==> src/rtl/alu_result_stage.sv <==
// ALU result stage: captures each accepted ALU result, holds the architectural
// flags, resolves conditional branches against them, and hands results to
// writeback through a 2-entry skid buffer with a registered in_ready.

package alu_result_stage_pkg;

  typedef struct packed {
    logic carry;
    logic overflow;
    logic zero;
    logic negative;
  } alu_flags_t;

endpackage

module alu_result_stage
  import alu_result_stage_pkg::*;
#(
  parameter int unsigned WIDTH = 8,
  parameter int unsigned RADDR = 3
) (
  input  logic             clk,
  input  logic             rst,
  input  logic             flush,
  input  logic             in_valid,
  output logic             in_ready,
  input  logic [WIDTH-1:0] in_result,
  input  logic [3:0]       in_flags,
  input  logic [RADDR-1:0] in_rd,
  input  logic             in_rd_we,
  input  logic             in_flags_we,
  input  logic             in_is_branch,
  input  logic [3:0]       in_cond,
  input  logic [WIDTH-1:0] in_target,
  output logic             out_valid,
  input  logic             out_ready,
  output logic [WIDTH-1:0] out_result,
  output logic [RADDR-1:0] out_rd,
  output logic             out_rd_we,
  output logic [3:0]       flags_q,
  output logic             br_taken,
  output logic [WIDTH-1:0] br_target
);

  typedef struct packed {
    logic [WIDTH-1:0] result;
    logic [RADDR-1:0] rd;
    logic             rd_we;
  } entry_t;

  entry_t           main_q, main_d;
  entry_t           skid_q, skid_d;
  logic             main_valid_q, main_valid_d;
  logic             skid_valid_q, skid_valid_d;
  logic             in_ready_q, in_ready_d;
  logic [3:0]       flags_d;
  logic             br_taken_q, br_taken_d;
  logic [WIDTH-1:0] br_target_q, br_target_d;
  logic             accept;
  entry_t           in_entry;

  // Condition-code evaluation against a flags snapshot
  function automatic logic cond_hit(input alu_flags_t f, input logic [3:0] c);
    logic r;
    r = 1'b0;
    case (c)
      4'h0: r = f.zero;                                  // EQ
      4'h1: r = ~f.zero;                                 // NE
      4'h2: r = f.carry;                                 // CS
      4'h3: r = ~f.carry;                                // CC
      4'h4: r = f.negative;                              // MI
      4'h5: r = ~f.negative;                             // PL
      4'h6: r = f.overflow;                              // VS
      4'h7: r = ~f.overflow;                             // VC
      4'h8: r = f.carry & ~f.zero;                       // HI
      4'h9: r = ~f.carry | f.zero;                       // LS
      4'hA: r = (f.negative == f.overflow);              // GE
      4'hB: r = (f.negative != f.overflow);              // LT
      4'hC: r = ~f.zero & (f.negative == f.overflow);    // GT
      4'hD: r = f.zero | (f.negative != f.overflow);     // LE
      4'hE: r = 1'b1;                                    // AL
      default: r = 1'b0;                                 // NV
    endcase
    return r;
  endfunction

  assign accept   = in_valid & in_ready_q & ~flush;
  assign in_entry = '{result: in_result, rd: in_rd, rd_we: in_rd_we};

  // Next-state: FIFO-ordered main/skid buffer, flags register, branch resolution
  always_comb begin
    main_d       = main_q;
    skid_d       = skid_q;
    main_valid_d = main_valid_q;
    skid_valid_d = skid_valid_q;
    flags_d      = flags_q;
    br_taken_d   = 1'b0;
    br_target_d  = br_target_q;

    if (flush) begin
      main_valid_d = 1'b0;
      skid_valid_d = 1'b0;
    end else begin
      if (skid_valid_q && out_ready) begin
        // main drains this cycle; skid moves up so order is preserved
        main_d       = skid_q;
        skid_valid_d = 1'b0;
      end else if (accept) begin
        if (!main_valid_q || out_ready) begin
          main_d       = in_entry;
          main_valid_d = 1'b1;
        end else begin
          skid_d       = in_entry;
          skid_valid_d = 1'b1;
        end
      end else if (main_valid_q && out_ready) begin
        main_valid_d = 1'b0;
      end

      if (accept && in_flags_we) begin
        flags_d = in_flags;
      end

      // Branches see the flags as they were before this op's own update
      if (accept && in_is_branch) begin
        br_taken_d  = cond_hit(alu_flags_t'(flags_q), in_cond);
        br_target_d = in_target;
      end
    end

    in_ready_d = ~skid_valid_d;
  end

  // State registers with synchronous reset
  always_ff @(posedge clk) begin
    if (rst) begin
      main_q       <= '0;
      skid_q       <= '0;
      main_valid_q <= 1'b0;
      skid_valid_q <= 1'b0;
      in_ready_q   <= 1'b1;
      flags_q      <= 4'h0;
      br_taken_q   <= 1'b0;
      br_target_q  <= '0;
    end else begin
      main_q       <= main_d;
      skid_q       <= skid_d;
      main_valid_q <= main_valid_d;
      skid_valid_q <= skid_valid_d;
      in_ready_q   <= in_ready_d;
      flags_q      <= flags_d;
      br_taken_q   <= br_taken_d;
      br_target_q  <= br_target_d;
    end
  end

  assign in_ready   = in_ready_q;
  assign out_valid  = main_valid_q;
  assign out_result = main_q.result;
  assign out_rd     = main_q.rd;
  assign out_rd_we  = main_q.rd_we;
  assign br_taken   = br_taken_q;
  assign br_target  = br_target_q;

endmodule

==> config.mk <==
export PLATFORM = asap7
export DESIGN_NAME = alu_result_stage
export DESIGN_NICKNAME = d
export VERILOG_FILES = /design/src/rtl/alu_result_stage.sv
export SDC_FILE = /design/constraint.sdc
export NUM_CORES = 1
export LEC_CHECK = 0
export ABC_AREA = 0
export CORE_MARGIN = 1
export CORE_UTILIZATION = 24
export CORNER = BC
export DETAILED_ROUTE_END_ITERATION = 7
export DONT_BUFFER_PORTS = 1
export HOLD_SLACK_MARGIN = 8.0
export PLACE_DENSITY_LB_ADDON = 0.3
export SLEW_MARGIN = 25
export SYNTH_ARGS = -nofsm -noshare
export SYNTH_HDL_FRONTEND = slang
export SYNTH_SLANG_ARGS = --single-unit
==> constraint.sdc <==
# times in ps, capacitances in fF
create_clock -name clk -period 330 [get_ports clk]
set_input_delay 66 -clock clk [delete_from_list [all_inputs] [get_ports clk]]
set_output_delay 66 -clock clk [all_outputs]
set_load 2 [all_outputs]
==> results of run 1 <==
-- through the flow --
step / hold WS (ps) / worst slack, ps / instance area (sq um) / utilization / std cells
after floorplan: 44.7 / 135 / 27.0 / - / 216
after global placement: 47.0 / 98.8 / 28.1 / 0.260 / 279
after global routing: 20.8 / 110 / 29.2 / 0.271 / 287
after detailed placement: 46.9 / 96.4 / 28.1 / 0.260 / 279
final: 24.1 / 120 / 29.2 / 0.271 / 287
after CTS: 22.6 / 119 / 29.2 / 0.271 / 287
-- report_power, final --
group	total, mW	internal (mW)	switching (mW)	leakage, nW
sequential	0.194	0.190	0.00383	6.52
clock	0.149	0.0831	0.0657	0.951
combinational	0.0377	0.0186	0.0191	10.3
-- synthesized netlist by cell type --
master / number / share of area
AND5x1: 1 / 0.0043
OR2x2: 2 / 0.0065
BUFx6f: 1 / 0.0054
OR3x1: 6 / 0.019
BUFx3: 2 / 0.0065
OA211x2: 37 / 0.16
BUFx2: 10 / 0.027
AND3x2: 1 / 0.0038
AO32x2: 1 / 0.0049
OAI21x1: 1 / 0.0043
NAND2x1: 28 / 0.091
NOR2x1: 14 / 0.045
DFFHQNx1: 40 / 0.43
INVx1: 36 / 0.058
AOI21x1: 1 / 0.0043
AO21x1: 15 / 0.049
INVx3: 1 / 0.0027
AO221x1: 1 / 0.0054
OA21x2: 15 / 0.057
XNOR2x2: 1 / 0.0059
AND2x2: 1 / 0.0032
AND4x1: 1 / 0.0038
-- path summary, 6_finish.rpt --
kind	from	end	slack, ps	depth (start not counted)
max	in_ready	out_result[5]	120	5
min	flush	out_valid	24	2
max reg2reg	in_ready	out_result[5]	120	5
min reg2reg	skid_valid_q	in_ready	49	1
-- critical path, cell delays in order, from the launching register on --
cell and delay, ps:
DFFHQNx1 48, INVx3 9, AND3x2 25, AO32x2 60, OA211x2 44, OA21x2 17
-- sequential cells by signal, indices dropped and copies added, names as in the netlist --
signal and cells:
br_taken 1, br_target 8, flags_q 4, in_ready 1
out_rd 3, out_rd_we 1, out_result 8, out_valid 1
skid_q 12, skid_valid_q 1
-- metal layers --
metal  global-route usage  up-vias  part of all wire
M7                      0        -                 0
M6                      0        0                 0
M5                 0.0321        0              0.12
M4                 0.0293       43              0.14
M3                 0.0627      118              0.37
M2                 0.0869      870              0.38
M1                      -      709                 -
-- area by class of cell --
| class | count | share of cell area |
|---|---|---|
| Clock inverter | 1 | 0.00249 |
| Tap cell | 76 | 0.0758 |
| Sequential cell | 40 | 0.399 |
| Clock buffer | 7 | 0.0354 |
| Multi-Input combinational cell | 126 | 0.431 |
| Inverter | 37 | 0.0563 |
-- cell families after synthesis --
| kind of cell | after synthesis | share of synthesized area |
|---|---|---|
| AO/OA/AOI/OAI | 71 | 0.284 |
| AND/OR/NAND/NOR | 54 | 0.177 |
| XOR/XNOR | 1 | 0.00595 |
| buffers and inverters | 50 | 0.100 |
| flip-flops | 40 | 0.432 |
==> results.json, run 1 <==
{
  "num_vias": 1740,
  "seqCellArea_sq_um": 11.7,
  "start_kind": "register",
  "slew_violations": 0,
  "ys_seq_area_frac": 0.432,
  "cts-buffers-inserted": 5,
  "clock_latency_ps": 41,
  "status": "finished, final reports clean",
  "post_drt_wl_per_cell_um": 1.87,
  "pin_count": 62,
  "multiInputGateArea_sq_um": 12.6,
  "tightest_slew_ps": 158,
  "syn_area_sq_um": 27.0,
  "critPathCaptureType": "register",
  "crit_type": "reg -> reg",
  "drt-vias-per-instance": 6.06,
  "postSynthAreaPerCell_sq_um": 0.125,
  "ant_nets": 0,
  "cts_tree": "built",
  "vdd_ir_drop_max_uv": 2750,
  "postCtsSetupRepairBufs": 0,
  "clockBufferDepth": 2,
  "cts_resized": 0,
  "hold_viol": 0,
  "wl_m3_um": 196,
  "design.die.area_sq_um": 159,
  "grtUsageTotal": 0.0418,
  "cap_violations": 0,
  "required_ps": 371,
  "wl_m2_um": 203,
  "drt_iter0_drc": 46,
  "hold_class": "in -> reg",
  "finalPower_mw": 0.380,
  "num_antenna_cells": 0,
  "final.setup.tns_ps": 0,
  "ys_seq_elements": 40,
  "die_x_um": 12.6,
  "row_count": 38,
  "overflow": 0,
  "p_leak_nw": 17.8,
  "drive_gt1_frac": 0.318,
  "die-height_um": 12.6,
  "fin_crit_sh": 0.637,
  "clock.fmax_mhz": 4760,
  "grt_max_degree": 37,
  "cts.sinks": 40,
  "gp_congestion": 0.511,
  "drcViolationCount": 0,
  "setup_viol_count_final": 0,
  "grt_pass1_vias": 1612,
  "ys_types": 22,
  "yosys_warnings": 1,
  "rsz0062_at_grt": "false",
  "wirelength_um": 536,
  "fin_nets": 245,
  "powerDensity_nw_per_um2": 13000,
  "coreArea_sq_um": 108,
  "slew_headroom": 0.507,
  "cp.arrival_ps": 251,
  "min_period_ps": 210,
  "dr.pass1.iters": 4,
  "skew_ps": 3.53,
  "synth_fp_nets": 251,
  "htree_levels": 2,
  "layout_commonest_cell": "DFFHQNx1",
  "initial_core_util": 0.250,
  "netlist_instances": 216,
  "grt_pass1_wl_um": 833,
  "area_growth_pct": 8.43,
  "io_buffers": 0,
  "crit_fanout": 24,
  "layout_common_cells": "DFFHQNx1, OA211x2, INVx1",
  "path_clk_slew_ps": 29,
  "dp_hpwl_um": 401,
  "cts_root_buf": "BUFx2",
  "hold_buffers": 0,
  "nFillCells": 474,
  "wl_m4_um": 74
}
(Power assumes the default switching activity.)
==> run 2: changes to the inputs <==
--- a/config.mk
+++ b/config.mk
@@ -5,7 +5,7 @@
 export SDC_FILE = /design/constraint.sdc
 export NUM_CORES = 1
 export LEC_CHECK = 0
-export ABC_AREA = 0
+export ABC_AREA = 1
 export CORE_MARGIN = 1
 export CORE_UTILIZATION = 24
 export CORNER = BC
==> constraint.sdc (replaced) <==
# times in ps, capacitances in fF
create_clock -name clk -period 215 [get_ports clk]
set_input_delay 43 -clock clk [delete_from_list [all_inputs] [get_ports clk]]
set_output_delay 43 -clock clk [all_outputs]
set_load 2 [all_outputs]
==> run 2 against run 1 <==
Net effect: synthesized area up 9.0%; clock skew down 1.7 ps; die area up 7.5%; via count up 14%; highest routed layer unchanged.
==> results.json, run 2 <==
{
  "cp_slowest_stage_delay_ps": 40,
  "pre_cts_slack_ps": 47.2,
  "ys_seq_elements": 40,
  "clockBufferDepth": 2,
  "cts_root_buf": "BUFx4",
  "wirelength_um": 591,
  "r2r_slack_ps": 53,
  "slew_headroom": 0.686,
  "largest_reg_flops": 12,
  "yosys_most_used_dff": "DFFHQNx1",
  "p_leak_nw": 19.4,
  "post-synth-top-count-cell": "NAND2x1",
  "critPathSlowestCell": "DFFHQNx1",
  "setup.worst_path.end": "skid_q[5]",
  "crit_fanout": 25,
  "grtUsageTotal": 0.0425,
  "pin_count": 62,
  "status": "finished, final reports clean",
  "yosys_warnings": 1,
  "fin_nets": 294,
  "cp_num_buf_inv": 2,
  "final.setup.tns_ps": 0,
  "hold_viol": 0,
  "post_drt_wl_per_cell_um": 1.74,
  "drt-vias-per-instance": 5.83,
  "grt_max_degree": 27,
  "skew_ps": 1.84,
  "cts_tree": "built",
  "synth_area_leaders": "DFFHQNx1, NAND2x1, OA211x2",
  "num_vias": 1975,
  "die-height_um": 13.1,
  "cp.arrival_ps": 203,
  "finalPower_mw": 0.563,
  "cts.sinks": 40,
  "ys_async_sr_fraction": 0,
  "nFillCells": 536,
  "crit_family": "simple AND/OR/NAND/NOR gates",
  "vdd_ir_drop_max_uv": 3470,
  "fin_crit_sh": 0.755,
  "io_buffers": 0,
  "hold_start": "in_rd_we",
  "worstSetupStartpoint": "in_ready",
  "ys_types": 22,
  "ys_seq_area_frac": 0.397,
  "setup_viol_count_final": 0,
  "htree_levels": 2,
  "r2r_end": "skid_q[5]",
  "coreArea_sq_um": 119,
  "synth_common_cells": "NAND2x1, DFFHQNx1, INVx1",
  "hold_class": "in -> reg",
  "setup_slack_ps": 52.6,
  "top_register": "skid_q",
  "path_clk_slew_ps": 17,
  "area_growth_pct": 14.5,
  "grt_pass1_wl_um": 893,
  "drive_gt1_frac": 0.367,
  "initial_core_util": 0.247,
  "slew_violations": 0,
  "drt_iter0_drc": 25,
  "tightest_slew_ps": 100,
  "rr_startpoint": "in_ready",
  "synth.largest_area_cell": "DFFHQNx1",
  "rsz0062_at_grt": "false",
  "start_kind": "register",
  "reg2reg_depth": 7,
  "row_count": 40,
  "overflow": 0,
  "netlist_instances": 236,
  "ant_nets": 0,
  "dr.pass1.iters": 3,
  "path_cells": "INVx2 > NAND2x1 > NOR2x1 > NAND2x2 > BUFx6f > NAND2x1 > OA211x2",
  "clock_latency_ps": 41,
  "synth_fp_nets": 271,
  "die_x_um": 13.1,
  "cap_violations": 0,
  "postSynthAreaPerCell_sq_um": 0.125,
  "gp_congestion": 0.534,
  "crit_type": "reg -> reg",
  "required_ps": 255,
  "drcViolationCount": 0,
  "layout_commonest_cell": "NAND2x1",
  "cpMostUsedCell": "NAND2x1",
  "synth_top_area_frac": 0.397,
  "cts-buffers-inserted": 5,
  "dp_hpwl_um": 426,
  "grt_pass1_vias": 1770,
  "powerDensity_nw_per_um2": 16700,
  "syn_area_sq_um": 29.4,
  "min_period_ps": 162,
  "clock.fmax_mhz": 6160,
  "critPathCaptureType": "register",
  "crit_cells": 7,
  "num_antenna_cells": 0,
  "layout_common_cells": "NAND2x1, DFFHQNx1, INVx1",
  "design.die.area_sq_um": 171
}
## run 2: cell types whose count changed after synthesis, moves of 5 or more
| cell | previous run | this run |
|---|---|---|
| NAND2x1 | 28 | 50 |
| AOI21x1 | 1 | 18 |
| OA211x2 | 37 | 24 |
| OA21x2 | 15 | 26 |
| AO21x1 | 15 | 5 |
| NOR2x1 | 14 | 9 |
| OR3x1 | 6 | 1 |
## run 2: power by group
| group | internal (mW) | leakage, nW | total, mW | switching, mW |
|---|---|---|---|---|
| Sequential | 0.294 | 6.50 | 0.302 | 0.00749 |
| Clock | 0.0783 | 0.554 | 0.170 | 0.0917 |
| Combinational | 0.0433 | 12.3 | 0.0911 | 0.0477 |
## run 2: worst min path at each step
stage                        end  slack, ps  cells past startpoint
detailed placement  skid_valid_q         40                      1
CTS                 br_target[5]          8                      1
global route           skid_q[0]          8                      1
global placement    skid_valid_q         41                      1
finish                 skid_q[0]         10                      1
floorplan           skid_valid_q         39                      1
## run 2: cell type report
| type | instances | area [sq um] | area share |
|---|---|---|---|
| inverters | 35 | 1.56 | 0.0464 |
| clock buffers | 7 | 0.744 | 0.0221 |
| well taps | 80 | 2.33 | 0.0693 |
| repair buffers | 28 | 2.14 | 0.0637 |
| multi-input cells | 149 | 15.2 | 0.452 |
| flip-flops and latches | 40 | 11.7 | 0.347 |
## run 2: through the flow
stage	util	cells	cell area, sq um	hold WS, ps
final	0.283	339	33.7	9.64
after global placement	0.261	307	31.1	40.7
after detailed placement	0.261	307	31.1	40.5
after CTS	0.271	320	32.3	8.01
after floorplan	-	236	29.4	39.2
after global routing	0.283	339	33.7	8.01
## run 2: repair_timing
item | in CTS | in global routing
hold buffers | 6 | 19
resized for setup | 0 | 0
endpoints found under the hold margin | 14 | 19
setup endpoints to repair | 0 | 0
setup buffers | 0 | 0
## run 2: logic make-up after synthesis
family	synth area share
buffers and inverters	0.0858
DFF	0.397
and+or+nand+nor	0.217
xor gates and xnor gates	0.0109
AOI/OAI and AO/OA	0.290
## run 2: layer usage
layer | wire length [um] | vias to the layer above | share of wire | track usage
M4 | 71 | 42 | 0.12 | 0.0269
M5 | 53 | 0 | 0.090 | 0.0302
M1 | - | 812 | - | -
M3 | 228 | 125 | 0.39 | 0.0624
M6 | 0 | 0 | 0 | 0
M7 | 0 | - | 0 | 0
M2 | 237 | 996 | 0.40 | 0.0949
==> run 3: changes to the inputs <==
==> constraint.sdc (replaced) <==
# times in ps, capacitances in fF
create_clock -name clk -period 130 [get_ports clk]
set_input_delay 26 -clock clk [delete_from_list [all_inputs] [get_ports clk]]
set_output_delay 26 -clock clk [all_outputs]
set_load 2 [all_outputs]
==> run 3 against run 2 <==
Net effect: the run now ends with hold timing, setup timing unresolved; utilization grew 5.2 points; sequential cell count did not move; sequential share of layout area is 5.3 points lower; global-route usage grew 0.45 points; hold slack got worse by 21 ps; register-to-register slack lost 70 ps; largest cell class unchanged; clock power rose by 87%; first-iteration DRC count shrank 8.0%; critical path type unchanged; combinational power is 130% higher; non-clock buffer count is 65 higher; via count grew 11%; sequential power up 64%.
==> results.json, run 3 (same netlist as run 2, synthesis figures left out) <==
{
  "slew_headroom": 0.905,
  "overflow": 0,
  "num_antenna_cells": 0,
  "hold_viol": 12,
  "layout_common_cells": "BUFx2, NAND2x1, DFFHQNx1",
  "required_ps": 165,
  "gp_congestion": 0.539,
  "cap_violations": 0,
  "layout_commonest_cell": "BUFx2",
  "die_x_um": 13.1,
  "htree_levels": 2,
  "dr.pass1.iters": 3,
  "grt_max_degree": 16,
  "drive_gt1_frac": 0.517,
  "grt_pass1_wl_um": 995,
  "grt_pass1_vias": 2191,
  "area_growth_pct": 35.4,
  "num_vias": 2190,
  "ant_nets": 0,
  "p_leak_nw": 26.2,
  "top_register": "skid_q",
  "largest_reg_flops": 12,
  "crit_type": "reg -> reg",
  "powerDensity_nw_per_um2": 25700,
  "fin_crit_sh": 1.14,
  "finalPower_mw": 1.02,
  "io_buffers": 0,
  "path_clk_slew_ps": 19,
  "whs_ps": -11.0,
  "status": "finished, violations left",
  "pin_count": 62,
  "violations": "hold timing, setup timing",
  "hold_buffers": 56,
  "cp.arrival_ps": 183,
  "setup_slack_ps": -17.6,
  "cts-buffers-inserted": 5,
  "setup_viol_count_final": 43,
  "skew_ps": 2.32,
  "row_count": 40,
  "grtUsageTotal": 0.0469,
  "crit_fanout": 10,
  "hold_class": "in -> reg",
  "final.setup.tns_ps": -555,
  "clock.fmax_mhz": 6780,
  "design.die.area_sq_um": 171,
  "slew_violations": 0,
  "start_kind": "register",
  "tightest_slew_ps": 30.3,
  "post_drt_wl_per_cell_um": 1.57,
  "finalCoreUtilization": 0.335,
  "min_period_ps": 148,
  "wirelength_um": 635,
  "drcViolationCount": 0,
  "cts_root_buf": "BUFx4",
  "clockBufferDepth": 2,
  "vdd_ir_drop_max_uv": 6410,
  "drt-vias-per-instance": 5.41,
  "drt_iter0_drc": 23,
  "cts_tree": "built",
  "critPathCaptureType": "register",
  "dp_hpwl_um": 461,
  "initial_core_util": 0.247,
  "fin_nets": 359,
  "coreArea_sq_um": 119,
  "die-height_um": 13.1,
  "rsz0062_at_grt": "true",
  "cts.sinks": 40,
  "clock_latency_ps": 42
}
-- run 3: cell types whose count changed in the layout (fill, tap and decap cells not counted), sizes merged --
| cell | change |
|---|---|
| BUF | +65 |
| INV | +1 |
-- run 3: worst paths after layout --
| check | start | end | slack [ps] | cells after the start |
|---|---|---|---|---|
| max | skid_valid_q | out_rd[1] | -18 | 6 |
| min | rst | out_rd_we | -11 | 2 |
| max reg2reg | skid_valid_q | out_rd[1] | -18 | 6 |
| min reg2reg | skid_valid_q | skid_valid_q | 50 | 2 |
-- run 3: what timing repair did --
item                       in CTS  in global routing
hold endpoints to repair       40                 12
setup buffers                   7                  4
pin swaps                       8                  6
setup endpoints to repair      43                 46
resized for setup               7                  2
gates cloned                    2                  0
-- run 3: per-stage QoR --
stage | area (sq um) | setup WS (ps) | cells
final | 39.8 | -17.6 | 405
after global routing | 39.8 | -23.3 | 405
after CTS | 39.4 | -17.9 | 401
after detailed placement | 33.7 | -20.8 | 330
after global placement | 33.7 | -19.7 | 330
after floorplan | 29.8 | -53.0 | 236
-- run 3: power breakdown --
part	internal, mW	switching (mW)
Clock	0.158	0.160
Combinational	0.111	0.0961
Sequential	0.487	0.00906
-- run 3: layout make-up --
type / count / area [sq um]
clock buffers: 7 / 0.816
clock inverters: 1 / 0.0729
fillers: 548 / 79.2
repair buffers: 93 / 7.90
inverters: 35 / 1.62
flip-flops and latches: 40 / 11.7
multi-input cells: 149 / 15.4
well taps: 80 / 2.33
-- run 3: routing by layer --
layer	track usage	up-vias	wire length [um]
M7	0	-	0
M1	-	943	-
M2	0.0955	1102	249
M4	0.0250	40	64
M6	0	0	0
M5	0.0258	0	47
M3	0.0861	105	273
-- run 3: critical path: stages (launching register included) --
cell	delay, ps
DFFHQNx1	43
INVx2	10
NAND2x2	13
AOI211x1	20
BUFx3	27
AOI21x1	10
OA21x2	16
